<file path="src/rtl/uart_cmd_dispatcher.sv">
// Queues 16-bit command frames from the UART receiver and offers each one to a single
// sensor controller over a one-hot valid/taken handshake.
//   state | meaning
//   IDLE  | no offer outstanding; pop the FIFO head when one is queued
//   OFFER | cmd_valid/cmd_data held until taken or the offer timer expires
module uart_cmd_dispatcher #(
  parameter int FIFO_DEPTH     = 4,
  parameter int TIMEOUT_CYCLES = 1024
) (
  input  logic                          clk,
  input  logic                          rst_n,
  input  logic                          uart_rx_done,
  input  logic [15:0]                   uart_rx_data,
  input  logic [7:0]                    sensor_taken,
  output logic [15:0]                   cmd_data,
  output logic [7:0]                    cmd_valid,
  output logic [$clog2(FIFO_DEPTH):0]   fifo_count,
  output logic                          overflow,
  output logic                          bad_addr,
  output logic                          timeout,
  output logic                          state
);

  localparam int AW = $clog2(FIFO_DEPTH);
  localparam int CW = AW + 1;
  localparam int TW = $clog2(TIMEOUT_CYCLES);
  localparam logic [CW-1:0] DEPTH_C    = CW'(FIFO_DEPTH);
  localparam logic [TW-1:0] TIMER_LOAD = TW'(TIMEOUT_CYCLES - 1);

  typedef enum logic {IDLE = 1'b0, OFFER = 1'b1} state_t;

  state_t          state_q, state_d;
  logic [15:0]     mem [FIFO_DEPTH];
  logic [AW-1:0]   wr_ptr, rd_ptr;
  logic [15:0]     head;
  logic [2:0]      sel_q, sel_d;
  logic [TW-1:0]   timer_q, timer_d;
  logic [7:0]      valid_d;
  logic [15:0]     data_d;
  logic            pop, push, ovf_d, bad_d, timeout_d;

  assign head  = mem[rd_ptr];
  assign state = state_q;

  // A full FIFO still takes the incoming frame when the head leaves in the same cycle.
  assign push  = uart_rx_done && ((fifo_count != DEPTH_C) || pop);
  assign ovf_d = uart_rx_done && !push;

  always_comb begin
    state_d   = state_q;
    valid_d   = cmd_valid;
    data_d    = cmd_data;
    sel_d     = sel_q;
    timer_d   = timer_q;
    bad_d     = 1'b0;
    timeout_d = 1'b0;
    pop       = 1'b0;
    case (state_q)
      IDLE: begin
        if (fifo_count != '0) begin
          pop = 1'b1;
          if (head[11:10] != 2'b00) begin
            bad_d = 1'b1;
          end else begin
            data_d  = head;
            valid_d = 8'b1 << head[9:7];
            sel_d   = head[9:7];
            timer_d = TIMER_LOAD;
            state_d = OFFER;
          end
        end
      end
      OFFER: begin
        // Taken is checked first so an acceptance in the last offered cycle beats the timeout.
        if (sensor_taken[sel_q]) begin
          valid_d = '0;
          data_d  = '0;
          state_d = IDLE;
        end else if (timer_q == '0) begin
          valid_d   = '0;
          data_d    = '0;
          timeout_d = 1'b1;
          state_d   = IDLE;
        end else begin
          timer_d = timer_q - TW'(1);
        end
      end
      default: state_d = IDLE;
    endcase
  end

  always_ff @(posedge clk) begin
    if (!rst_n) begin
      state_q    <= IDLE;
      cmd_valid  <= '0;
      cmd_data   <= '0;
      sel_q      <= '0;
      timer_q    <= '0;
      wr_ptr     <= '0;
      rd_ptr     <= '0;
      fifo_count <= '0;
      overflow   <= 1'b0;
      bad_addr   <= 1'b0;
      timeout    <= 1'b0;
    end else begin
      state_q   <= state_d;
      cmd_valid <= valid_d;
      cmd_data  <= data_d;
      sel_q     <= sel_d;
      timer_q   <= timer_d;
      overflow  <= ovf_d;
      bad_addr  <= bad_d;
      timeout   <= timeout_d;
      if (push) wr_ptr <= wr_ptr + AW'(1);
      if (pop)  rd_ptr <= rd_ptr + AW'(1);
      case ({push, pop})
        2'b10:   fifo_count <= fifo_count + CW'(1);
        2'b01:   fifo_count <= fifo_count - CW'(1);
        default: fifo_count <= fifo_count;
      endcase
    end
  end

  always_ff @(posedge clk) begin
    if (push) mem[wr_ptr] <= uart_rx_data;
  end

endmodule

</file>
<file path="config.mk">
export PLATFORM = ihp-sg13g2
export DESIGN_NAME = uart_cmd_dispatcher
export DESIGN_NICKNAME = d
export VERILOG_FILES = /design/src/rtl/uart_cmd_dispatcher.sv
export SDC_FILE = /design/constraint.sdc
export NUM_CORES = 1
export LEC_CHECK = 0
export ABC_AREA = 1
export BUFFER_PORTS_ARGS = -buffer_cell sg13g2_buf_2
export CAP_MARGIN = 20
export CORE_MARGIN = 25
export CORE_UTILIZATION = 57
export CTS_BUF_LIST = sg13g2_buf_2
export DETAILED_ROUTE_END_ITERATION = 12
export GPL_ROUTABILITY_DRIVEN = 0
export PLACE_DENSITY = 0.8
export SLEW_MARGIN = 10
export SYNTH_ARGS = -nofsm -noshare
export SYNTH_HDL_FRONTEND = slang
export SYNTH_SLANG_ARGS = --single-unit
</file>
<file path="constraint.sdc">
create_clock -name clk -period 1.8 [get_ports clk]
set_input_delay 0.18 -clock clk [delete_from_list [all_inputs] [get_ports clk]]
set_output_delay 0.18 -clock clk [all_outputs]
set_load 0.02 [all_outputs]
</file>
==> impl_metrics.xml, run 1 <==
<?xml version="1.0" encoding="UTF-8"?>
<metrics>
  <group name="routing">
    <metric name="average_vias_per_placed_instance" unit="">5.24</metric>
    <metric name="drt_iter0_markers" unit="">267</metric>
    <metric name="routed_wirelength" unit="mm">17.9</metric>
    <metric name="route.detailed.drc" unit="">0</metric>
    <metric name="detail-route-antenna-nets" unit="">0</metric>
    <metric name="drt_pass1_iterations" unit="">4</metric>
    <metric name="wl_per_cell" unit="um">19.9</metric>
    <metric name="total_via_count_in_the_routed_design" unit="">4737</metric>
    <metric name="drt-metal2-wl" unit="mm">9.82</metric>
    <metric name="detailroute.wirelength.metal3" unit="mm">7.68</metric>
    <metric name="detailroute.wirelength.metal4" unit="um">440</metric>
  </group>
  <group name="power_and_ir_drop">
    <metric name="p_per_area" unit="nW/um^2">703</metric>
    <metric name="power_leakage" unit="nW">356</metric>
    <metric name="vdd_drop_max" unit="mV">6.70</metric>
    <metric name="post-layout-total-power" unit="mW">8.41</metric>
  </group>
  <group name="grt">
    <metric name="grt_overflow_total" unit="">0</metric>
    <metric name="maximum_number_of_pins_on_one_net_before_global_route_repair" unit="">17</metric>
    <metric name="groute.usage.overall" unit="%">7.56</metric>
    <metric name="wire_length_of_the_first_global_routing_pass" unit="mm">29.7</metric>
    <metric name="first_global_vias" unit="">4872</metric>
    <metric name="grt_antenna_before_repair" unit="">0</metric>
  </group>
  <group name="logic_synthesis">
    <metric name="ys_seq_elements" unit="">114</metric>
    <metric name="synthesis.area_per_instance" unit="sq um">15.3</metric>
    <metric name="post-synth-top-count-cell" unit="">sg13g2_nand2_1</metric>
    <metric name="synthTopCellsByCount" unit="">sg13g2_nand2_1 (134), sg13g2_dfrbpq_1 (114), sg13g2_o21ai_1 (92)</metric>
    <metric name="synth_area_leaders" unit="">sg13g2_dfrbpq_1 (57%), sg13g2_nand2_1 (9.9%), sg13g2_o21ai_1 (8.5%)</metric>
    <metric name="post_synth_instance_area" unit="sq um">9800</metric>
    <metric name="synthesis.yosys.warnings" unit="">1</metric>
    <metric name="yosys.area.top_type_share" unit="%">57.0</metric>
    <metric name="synthesis.instances" unit="">641</metric>
    <metric name="synth_seq_area_share" unit="%">57.0</metric>
    <metric name="synth.lib_cells_used.distinct" unit="">22</metric>
    <metric name="post-synth-top-area-cell" unit="">sg13g2_dfrbpq_1</metric>
    <metric name="synthFlopType" unit="">sg13g2_dfrbpq_1</metric>
  </group>
  <group name="die">
    <metric name="width_of_the_die" unit="um">181</metric>
    <metric name="floorplan.die_area" unit="sq um">32800</metric>
    <metric name="initial_core_util" unit="%">58.4</metric>
    <metric name="num_rows" unit="">34</metric>
    <metric name="die_h" unit="um">181</metric>
    <metric name="design.core.area" unit="sq um">16800</metric>
    <metric name="taps" unit="">0</metric>
    <metric name="io_pins" unit="">58</metric>
  </group>
  <group name="clocking">
    <metric name="tritoncts.num_buffers" unit="">49</metric>
    <metric name="clock-root-buffer" unit="">sg13g2_buf_2</metric>
    <metric name="worst_skew_pair.late_latency" unit="ns">0.42</metric>
    <metric name="cts_tree" unit="">built</metric>
    <metric name="clkTransAtPathRegs" unit="ns">0.06</metric>
    <metric name="cts-root-to-sink-buffers" unit="">3</metric>
    <metric name="cts.htree.levels" unit="">5</metric>
    <metric name="cts_sinks" unit="">114</metric>
  </group>
  <group name="cells_and_area">
    <metric name="multiInputGateArea" unit="sq um">3520</metric>
    <metric name="antenna_cells_inserted" unit="">0</metric>
    <metric name="layout.nets" unit="">919</metric>
    <metric name="instances_no_fill" unit="">904</metric>
    <metric name="drive_above_1_share" unit="%">13.4</metric>
    <metric name="layout.area.seq" unit="sq um">5580</metric>
    <metric name="fillers" unit="">818</metric>
    <metric name="areaGrowthSynthToFinish" unit="%">22.1</metric>
  </group>
  <group name="sta">
    <metric name="max-slew-margin-rel" unit="%">81.6</metric>
    <metric name="report.final.hold_viol_count" unit="">0</metric>
    <metric name="tns" unit="ns">0</metric>
    <metric name="final_min_period_over_clock_period" unit="%">88.8</metric>
    <metric name="rsz_0062_raised_after_global_routing" unit="">false</metric>
    <metric name="clock.fmax" unit="MHz">626</metric>
    <metric name="worst_slew_pin_slew" unit="ns">0.460</metric>
    <metric name="number_of_max_fanout_violations_in_the_final_report" unit="">1</metric>
    <metric name="clock_skew" unit="ns">0.0217</metric>
    <metric name="final-max-slew-violation-count" unit="">0</metric>
    <metric name="final-setup-viol-count" unit="">0</metric>
    <metric name="final.min_clock_period" unit="ns">1.60</metric>
  </group>
  <group name="worst_setup_path">
    <metric name="cp.buffers_inverters" unit="">1</metric>
    <metric name="critPathCaptureType" unit="">flop</metric>
    <metric name="cp_delay_by_family_top" unit="">simple AND/OR/NAND/NOR gates</metric>
    <metric name="cp.required" unit="ns">2.08</metric>
    <metric name="critPathKind" unit="">flop to flop</metric>
    <metric name="worstPathArrival" unit="ns">1.88</metric>
    <metric name="cp_cell_sequence" unit="">nor2_2 &gt; nand4_1 &gt; nor3_2 &gt; nand4_1 &gt; nand2_2 &gt; nand2_2 &gt; buf_1 &gt; nand2_1 &gt; nand2_1 &gt; nor2_1</metric>
    <metric name="cp_slowest_cell" unit="">sg13g2_nand4_1</metric>
    <metric name="largest_fanout_on_the_critical_path" unit="">8</metric>
    <metric name="reg_to_reg_setup_timing_slack" unit="ns">0.20</metric>
    <metric name="setup.worst_path.start_class" unit="">flop</metric>
    <metric name="max_stage_delay" unit="ns">0.22</metric>
  </group>
  <group name="placed_design">
    <metric name="place_hpwl" unit="mm">13.6</metric>
    <metric name="dp_cells" unit="">823</metric>
    <metric name="buffers_on_ports" unit="">57</metric>
  </group>
  <group name="min_path">
    <metric name="min_path_type" unit="">input pin to flop</metric>
  </group>
  <group name="outcome">
    <metric name="violations" unit="">fanout limit</metric>
    <metric name="status" unit="">finished, violations left</metric>
  </group>
  <group name="run">
    <metric name="max_cap_viol_count" unit="">0</metric>
  </group>
</metrics>
[cell families after synthesis]
logic type / count (synthesis) / synth area share (%)
compound gates: 154 / 14.3
buf+inv: 102 / 7.16
flops: 114 / 57.0
other cells: 1 / 0.0740
simple gates: 270 / 21.5
[layer usage]
layer	global-route usage (%)	vias to the layer above	part of all wire (%)
Metal1	-	2538	-
Metal3	11.5	89	43
Metal4	0	0	2.5
Metal2	19.6	2110	55
Metal5	0	-	0
[report_power, final]
| group | switching [mW] | total (mW) | internal [mW] |
|---|---|---|---|
| Combinational | 1.55 | 2.36 | 0.812 |
| Clock | 0.678 | 1.23 | 0.555 |
| Sequential | 0.319 | 4.82 | 4.50 |
[placed cells by master, fill, tap and decap left out]
master	n
sg13g2_and3_1	4
sg13g2_tiehi	114
sg13g2_nand3_1	14
sg13g2_nor2b_1	5
sg13g2_inv_2	1
sg13g2_dfrbpq_1	114
sg13g2_o21ai_1	92
sg13g2_nor2_2	4
sg13g2_nand4_1	2
sg13g2_buf_1	46
sg13g2_dlygate4sd3_1	18
sg13g2_a21o_1	1
sg13g2_nand2b_1	1
sg13g2_nand2_1	133
sg13g2_nor3_2	1
sg13g2_nand2_2	8
sg13g2_inv_1	80
sg13g2_nor3_1	21
sg13g2_buf_2	107
sg13g2_nor2_1	77
sg13g2_a21oi_1	61
[final cells by class]
| type | instances | share of cell area [%] |
|---|---|---|
| clock buffer | 49 | 3.71 |
| clock inverter | 14 | 0.637 |
| inverter | 67 | 3.06 |
| multi-input combinational | 424 | 29.4 |
| sequential | 114 | 46.7 |
| tie | 114 | 6.91 |
| timing repair buffer | 122 | 9.64 |
[metrics by stage]
stage	setup WS [ns]	instance area, sq um	utilization, %	hold WS [ns]
2_1_floorplan	0.495	10600	-	0.268
3_3_place_gp	0.292	11100	66.4	0.275
3_5_place_dp	0.186	11100	66.4	0.282
4_1_cts	0.155	11900	71.1	0.00108
5_1_grt	0.0442	12000	71.3	0.135
6_report	0.202	12000	71.3	0.165
[worst reg2reg max path: cells and delay by family (launching register included)]
kind	cells	stage delay, ns
flops	1	0.21
buf+inv	1	0.15
simple gates	9	1.11
[sequential cells by signal, summed over array words and instances (netlist names), named ones only]
name / count
fifo_count: 3
timeout: 1
cmd_data: 16
rd_ptr: 2
bad_addr: 1
state: 1
wr_ptr: 2
mem: 64
cmd_valid: 8
overflow: 1
timer_q: 10
sel_q: 3
[worst paths after layout]
check / cells past startpoint / start / endpoint
worst max-delay path: 10 / timer_q[0] / cmd_valid[1]
worst min-delay path: 7 / sensor_taken[4] / timeout
worst max register to register: 10 / timer_q[0] / cmd_valid[1]
worst min register to register: 2 / mem[2][4] / mem[2][4]
[what timing repair did]
action / in CTS / in global routing
endpoints found under the hold margin: 44 / 8
hold buffers: 16 / 2
resized for setup: 0 / 2
setup buffers: 0 / 0
endpoints found under the setup margin: 0 / 1
Power figures use the tool's default switching activity.
==> inputs of run 2 (changes only) <==
RECOVER_POWER = 25   (was unset)
==> run 2 against run 1 <==
Effect of this change:
- first-iteration DRC count rose by 7.5%
- highest routed layer unchanged
- the flow still finishes with violations (fanout limit)
- non-clock buffer count unchanged
- worst setup slack worse by 0.0070 ns
- fmax fell by 0.44%
- clock-buffer cell count is the same
- cell count stayed put
- sequential share of layout area increased by 0.21 points
- via count fell by 0.25%
- clock power is essentially flat
==> impl_metrics.xml, run 2 (same netlist as run 1, synthesis figures left out) <==
<?xml version="1.0" encoding="UTF-8"?>
<metrics>
  <group name="outcome">
    <metric name="status" unit="">finished, violations left</metric>
    <metric name="violations" unit="">fanout limit</metric>
  </group>
  <group name="sta">
    <metric name="tns" unit="ns">0</metric>
    <metric name="clock.fmax" unit="MHz">623</metric>
    <metric name="report.final.hold_viol_count" unit="">0</metric>
    <metric name="rsz_0062_raised_after_global_routing" unit="">false</metric>
    <metric name="number_of_max_fanout_violations_in_the_final_report" unit="">1</metric>
    <metric name="final-setup-viol-count" unit="">0</metric>
    <metric name="clock_skew" unit="ns">0.0211</metric>
    <metric name="final_min_period_over_clock_period" unit="%">89.1</metric>
    <metric name="hold_ws" unit="ns">0.162</metric>
    <metric name="worst_slew_pin_slew" unit="ns">0.461</metric>
    <metric name="final.min_clock_period" unit="ns">1.60</metric>
    <metric name="final-max-slew-violation-count" unit="">0</metric>
    <metric name="max-slew-margin-rel" unit="%">81.6</metric>
  </group>
  <group name="cells_and_area">
    <metric name="final_area" unit="sq um">11900</metric>
    <metric name="most_frequent_cells_in_the_layout" unit="">sg13g2_nand2_1 (133), sg13g2_dfrbpq_1 (114), sg13g2_tiehi (114)</metric>
    <metric name="areaGrowthSynthToFinish" unit="%">21.5</metric>
    <metric name="final_core_util" unit="%">71.0</metric>
    <metric name="antenna_cells_inserted" unit="">0</metric>
    <metric name="drive_above_1_share" unit="%">10.1</metric>
    <metric name="layout.nets" unit="">919</metric>
    <metric name="mostFrequentLayoutCell" unit="">sg13g2_nand2_1</metric>
    <metric name="number_of_flip_flops_in_the_largest_register" unit="">64</metric>
    <metric name="biggestRegsByFlops" unit="">mem: 64 flops, cmd_data: 16 flops, timer_q: 10 flops</metric>
    <metric name="top_register" unit="">mem</metric>
  </group>
  <group name="routing">
    <metric name="total_via_count_in_the_routed_design" unit="">4725</metric>
    <metric name="routed_wirelength" unit="mm">17.9</metric>
    <metric name="detail-route-antenna-nets" unit="">0</metric>
    <metric name="route.detailed.drc" unit="">0</metric>
    <metric name="drt_iter0_markers" unit="">287</metric>
    <metric name="wl_per_cell" unit="um">19.8</metric>
    <metric name="average_vias_per_placed_instance" unit="">5.23</metric>
    <metric name="drt_pass1_iterations" unit="">4</metric>
  </group>
  <group name="worst_setup_path">
    <metric name="max_stage_delay" unit="ns">0.22</metric>
    <metric name="ff2ff_path_depth" unit="">10</metric>
    <metric name="worstPathArrival" unit="ns">1.89</metric>
    <metric name="setup.worst_path.start_class" unit="">flop</metric>
    <metric name="critPathCaptureType" unit="">flop</metric>
    <metric name="largest_fanout_on_the_critical_path" unit="">8</metric>
    <metric name="cp.buffers_inverters" unit="">1</metric>
    <metric name="cp_delay_by_family_top" unit="">simple AND/OR/NAND/NOR gates</metric>
    <metric name="cp.required" unit="ns">2.08</metric>
    <metric name="cp_cell_sequence" unit="">nor2_2 &gt; nand4_1 &gt; nor3_2 &gt; nand4_1 &gt; nand2_2 &gt; nand2_2 &gt; buf_1 &gt; nand2_1 &gt; nand2_1 &gt; nor2_1</metric>
    <metric name="path_depth" unit="">10</metric>
    <metric name="cp_slowest_cell" unit="">sg13g2_nand4_1</metric>
    <metric name="critPathKind" unit="">flop to flop</metric>
  </group>
  <group name="grt">
    <metric name="groute.usage.overall" unit="%">7.56</metric>
    <metric name="maximum_number_of_pins_on_one_net_before_global_route_repair" unit="">17</metric>
    <metric name="grt_antenna_before_repair" unit="">0</metric>
    <metric name="grt_overflow_total" unit="">0</metric>
    <metric name="first_global_vias" unit="">4872</metric>
    <metric name="wire_length_of_the_first_global_routing_pass" unit="mm">29.7</metric>
  </group>
  <group name="die">
    <metric name="taps" unit="">0</metric>
    <metric name="io_pins" unit="">58</metric>
    <metric name="floorplan.die_area" unit="sq um">32800</metric>
    <metric name="design.core.area" unit="sq um">16800</metric>
    <metric name="width_of_the_die" unit="um">181</metric>
    <metric name="initial_core_util" unit="%">58.4</metric>
    <metric name="die_h" unit="um">181</metric>
    <metric name="num_rows" unit="">34</metric>
  </group>
  <group name="min_path">
    <metric name="min_path_type" unit="">input pin to flop</metric>
    <metric name="worst_hold_path.num_cells" unit="">7</metric>
  </group>
  <group name="power_and_ir_drop">
    <metric name="post-layout-total-power" unit="mW">8.38</metric>
    <metric name="power_leakage" unit="nW">357</metric>
    <metric name="p_per_area" unit="nW/um^2">704</metric>
    <metric name="vdd_drop_max" unit="mV">5.44</metric>
  </group>
  <group name="clocking">
    <metric name="clock-root-buffer" unit="">sg13g2_buf_2</metric>
    <metric name="worst_skew_pair.late_latency" unit="ns">0.42</metric>
    <metric name="cts_tree" unit="">built</metric>
    <metric name="cts_sinks" unit="">114</metric>
    <metric name="tritoncts.num_buffers" unit="">49</metric>
    <metric name="clkTransAtPathRegs" unit="ns">0.06</metric>
    <metric name="cts-root-to-sink-buffers" unit="">3</metric>
    <metric name="cts.htree.levels" unit="">5</metric>
    <metric name="post_cts.repair.setup_buffers" unit="">0</metric>
  </group>
  <group name="run">
    <metric name="max_cap_viol_count" unit="">0</metric>
  </group>
  <group name="placed_design">
    <metric name="place_hpwl" unit="mm">13.6</metric>
    <metric name="dpl-instance-area" unit="sq um">11100</metric>
    <metric name="buffers_on_ports" unit="">57</metric>
  </group>
</metrics>
-- run 2: changes by cell type in the layout (fill, tap and decap cells not counted) --
cell	change
sg13g2_buf_1	+30
sg13g2_buf_2	-30
-- run 2: routing by layer --
layer / wire length [um] / global-route usage, % / vias up
Metal1: - / - / 2538
Metal2: 10000 / 19.6 / 2113
Metal3: 7620 / 11.5 / 74
Metal4: 304 / 0 / 0
Metal5: 0 / 0 / -
-- run 2: final cells by class --
class                      count  area, sq um
timing repair buffer         122         1100
clock inverter                14         76.2
sequential                   114         5580
tie                          114          827
multi-input combinational    424         3520
fill                         826         4860
inverter                      67          367
clock buffer                  49          445
-- run 2: through the flow --
step | std cells | worst slack [ns]
3_5_place_dp | 823 | 0.186
3_3_place_gp | 823 | 0.292
6_report | 904 | 0.195
2_1_floorplan | 754 | 0.495
5_1_grt | 904 | 0.0442
4_1_cts | 902 | 0.155
-- run 2: where the power goes --
group	internal, mW	switching, mW	total, mW
Sequential	4.50	0.316	4.82
Clock	0.555	0.681	1.24
Combinational	0.778	1.55	2.33
Total	5.84	2.55	8.38
-- run 2: what timing repair did --
action / 4_1_cts / 5_1_grt
hold buffers: 16 / 2
gates resized for setup: 0 / 2
hold endpoints to repair: 44 / 8
endpoints found under the setup margin: 0 / 1
-- run 2: worst paths after layout --
check	to	slack (ns)	from
hold reg to reg	mem[2][4]	0.29	mem[2][4]
setup / recovery	cmd_valid[1]	0.20	timer_q[0]
hold / removal	timeout	0.16	sensor_taken[4]
setup reg to reg	cmd_valid[1]	0.20	timer_q[0]
-- run 2: worst reg2reg max path, stage delays in order, from the launching register on --
cell and delay [ns]:
sg13g2_dfrbpq_1 0.21, sg13g2_nor2_2 0.10, sg13g2_nand4_1 0.19, sg13g2_nor3_2 0.16
sg13g2_nand4_1 0.22, sg13g2_nand2_2 0.14, sg13g2_nand2_2 0.12, sg13g2_buf_1 0.15
sg13g2_nand2_1 0.05, sg13g2_nand2_1 0.06, sg13g2_nor2_1 0.08
==> inputs of run 3 (changes only) <==
CORE_UTILIZATION = 54   (was 57)
clock period = 1.4 ns   (was 1.8 ns; I/O delays follow)
==> run 3 against run 2 <==
Effect of this change:
- the flow finishes with violations (fanout limit, setup timing)
- cell count up 2.3%
- sequential cell count unchanged
- die area up 4.0%
- sequential power up 28%
- fmax up 10%
- highest routed layer unchanged
==> impl_metrics.xml, run 3 (same netlist as run 1, synthesis figures left out) <==
<?xml version="1.0" encoding="UTF-8"?>
<metrics>
  <group name="cells_and_area">
    <metric name="areaGrowthSynthToFinish" unit="%">26.3</metric>
    <metric name="layout.nets" unit="">940</metric>
    <metric name="number_of_flip_flops_in_the_largest_register" unit="">64</metric>
    <metric name="drive_above_1_share" unit="%">16.2</metric>
    <metric name="most_frequent_cells_in_the_layout" unit="">sg13g2_nand2_1 (116), sg13g2_tiehi (114), sg13g2_dfrbpq_1 (111)</metric>
    <metric name="mostFrequentLayoutCell" unit="">sg13g2_nand2_1</metric>
    <metric name="antenna_cells_inserted" unit="">0</metric>
    <metric name="biggestRegsByFlops" unit="">mem: 64 flops, cmd_data: 16 flops, timer_q: 10 flops</metric>
    <metric name="final_core_util" unit="%">69.9</metric>
    <metric name="top_register" unit="">mem</metric>
  </group>
  <group name="clocking">
    <metric name="cts_sinks" unit="">114</metric>
    <metric name="worst_skew_pair.late_latency" unit="ns">0.42</metric>
    <metric name="tritoncts.num_buffers" unit="">49</metric>
    <metric name="cts_tree" unit="">built</metric>
    <metric name="clock-root-buffer" unit="">sg13g2_buf_2</metric>
    <metric name="cts.htree.levels" unit="">5</metric>
    <metric name="clkTransAtPathRegs" unit="ns">0.05</metric>
    <metric name="cts-root-to-sink-buffers" unit="">3</metric>
  </group>
  <group name="sta">
    <metric name="clock.fmax" unit="MHz">686</metric>
    <metric name="clock_skew" unit="ns">0.0223</metric>
    <metric name="number_of_max_fanout_violations_in_the_final_report" unit="">1</metric>
    <metric name="final.min_clock_period" unit="ns">1.46</metric>
    <metric name="final_min_period_over_clock_period" unit="%">104</metric>
    <metric name="report.final.hold_viol_count" unit="">0</metric>
    <metric name="worst_slew_pin_slew" unit="ns">0.203</metric>
    <metric name="final-setup-viol-count" unit="">15</metric>
    <metric name="final-max-slew-violation-count" unit="">0</metric>
    <metric name="max-slew-margin-rel" unit="%">91.9</metric>
    <metric name="setup_slack" unit="ns">-0.0575</metric>
    <metric name="rsz_0062_raised_after_global_routing" unit="">true</metric>
  </group>
  <group name="min_path">
    <metric name="whs_endpoint" unit="">timeout</metric>
    <metric name="min_from" unit="">sensor_taken[5]</metric>
    <metric name="min_path_type" unit="">input pin to flop</metric>
    <metric name="worst_hold_path.num_cells" unit="">7</metric>
  </group>
  <group name="worst_setup_path">
    <metric name="max_stage_delay" unit="ns">0.22</metric>
    <metric name="cp_cell_sequence" unit="">nor2_2 &gt; nand4_1 &gt; nor3_2 &gt; nand4_1 &gt; nand2_2 &gt; nand2_2 &gt; buf_8 &gt; nand2_2 &gt; nand2_2 &gt; nor2_2</metric>
    <metric name="cp.required" unit="ns">1.70</metric>
    <metric name="critPathKind" unit="">flop to flop</metric>
    <metric name="worst_reg2reg_path_startpoint" unit="">timer_q[1]</metric>
    <metric name="cp_delay_by_family_top" unit="">simple AND/OR/NAND/NOR gates</metric>
    <metric name="cp.buffers_inverters" unit="">1</metric>
    <metric name="ff2ff_path_depth" unit="">10</metric>
    <metric name="setup.worst_path.start_class" unit="">flop</metric>
    <metric name="crit_path_frequent_cell" unit="">sg13g2_nand2_2</metric>
    <metric name="cp_slowest_cell" unit="">sg13g2_nand4_1</metric>
    <metric name="critPathCaptureType" unit="">flop</metric>
    <metric name="crit-reg2reg-capture" unit="">timer_q[7]</metric>
    <metric name="largest_fanout_on_the_critical_path" unit="">6</metric>
    <metric name="worstPathArrival" unit="ns">1.76</metric>
    <metric name="reg_to_reg_setup_timing_slack" unit="ns">-0.06</metric>
  </group>
  <group name="routing">
    <metric name="drt_pass1_iterations" unit="">4</metric>
    <metric name="route.detailed.drc" unit="">0</metric>
    <metric name="average_vias_per_placed_instance" unit="">5.21</metric>
    <metric name="detail-route-antenna-nets" unit="">0</metric>
    <metric name="total_via_count_in_the_routed_design" unit="">4823</metric>
    <metric name="wl_per_cell" unit="um">20.2</metric>
    <metric name="drt_iter0_markers" unit="">264</metric>
    <metric name="routed_wirelength" unit="mm">18.7</metric>
  </group>
  <group name="die">
    <metric name="floorplan.die_area" unit="sq um">34100</metric>
    <metric name="io_pins" unit="">58</metric>
    <metric name="num_rows" unit="">35</metric>
    <metric name="width_of_the_die" unit="um">185</metric>
    <metric name="initial_core_util" unit="%">55.3</metric>
    <metric name="design.core.area" unit="sq um">17700</metric>
    <metric name="taps" unit="">0</metric>
    <metric name="die_h" unit="um">185</metric>
  </group>
  <group name="placed_design">
    <metric name="place_hpwl" unit="mm">13.9</metric>
    <metric name="buffers_on_ports" unit="">57</metric>
  </group>
  <group name="power_and_ir_drop">
    <metric name="p_per_area" unit="nW/um^2">919</metric>
    <metric name="vdd_drop_max" unit="mV">29.1</metric>
    <metric name="post-layout-total-power" unit="mW">11.4</metric>
    <metric name="power_leakage" unit="nW">391</metric>
  </group>
  <group name="grt">
    <metric name="maximum_number_of_pins_on_one_net_before_global_route_repair" unit="">17</metric>
    <metric name="grt_antenna_before_repair" unit="">0</metric>
    <metric name="grt_overflow_total" unit="">0</metric>
    <metric name="groute.usage.overall" unit="%">7.45</metric>
    <metric name="wire_length_of_the_first_global_routing_pass" unit="mm">29.9</metric>
    <metric name="first_global_vias" unit="">4869</metric>
  </group>
  <group name="run">
    <metric name="max_cap_viol_count" unit="">0</metric>
  </group>
  <group name="outcome">
    <metric name="status" unit="">finished, violations left</metric>
    <metric name="violations" unit="">fanout limit, setup timing</metric>
  </group>
</metrics>
-- run 3: worst max-delay path by stage --
stage / start / endpoint / cells after the start
after floorplan: timer_q[0] / timer_q[5] / 9
after global placement: timer_q[0] / cmd_valid[2] / 10
after detailed placement: timer_q[0] / cmd_valid[3] / 10
after CTS: fifo_count[0] / mem[1][10] / 11
after global routing: timer_q[1] / timer_q[8] / 10
final: timer_q[1] / timer_q[7] / 10
-- run 3: power breakdown --
group | switching (mW) | internal (mW)
Sequential | 0.396 | 5.80
Combinational | 2.22 | 1.36
Clock | 0.897 | 0.714
Total | 3.51 | 7.87
-- run 3: worst min-delay path: stages --
cell and delay [ns]:
sg13g2_buf_2 0.05, sg13g2_a21oi_1 0.06, sg13g2_nand2_1 0.04, sg13g2_nand3_1 0.06, sg13g2_and3_1 0.11, sg13g2_nand2_1 0.04, sg13g2_nor2_1 0.03
-- run 3: repair_timing --
item | in CTS | in global routing
setup buffers | 0 | 13
endpoints found under the hold margin | 68 | 0
endpoints found under the setup margin | 0 | 73
hold buffers | 18 | 0
resized for setup | 0 | 55
-- run 3: stage by stage --
step           worst slack (ns)  TNS, ns  instances  instance area, sq um  hold WS (ns)
2_1_floorplan            0.0952        0        754                 10600         0.228
3_3_place_gp             0.0785        0        832                 11300         0.273
3_5_place_dp             0.0156        0        832                 11300         0.276
4_1_cts                 0.00407        0        913                 12100         0.148
5_1_grt                  -0.198    -4.90        925                 12400         0.155
6_report                -0.0575   -0.553        925                 12400         0.159
-- run 3: metal layers --
| metal | wire length (um) | vias up | global-route usage (%) |
|---|---|---|---|
| Metal5 | 0 | - | 0 |
| Metal4 | 472 | 0 | 0.0397 |
| Metal3 | 8010 | 101 | 11.3 |
| Metal2 | 10200 | 2140 | 19.3 |
| Metal1 | - | 2582 | - |
-- run 3: cell type report --
cell class | count | area [sq um]
inverters | 67 | 379
clock inverters | 14 | 76.2
multi-input cells | 424 | 3640
fillers | 897 | 5330
tie cells | 114 | 827
flip-flops and latches | 114 | 5590
clock buffers | 49 | 445
repair buffers | 143 | 1420
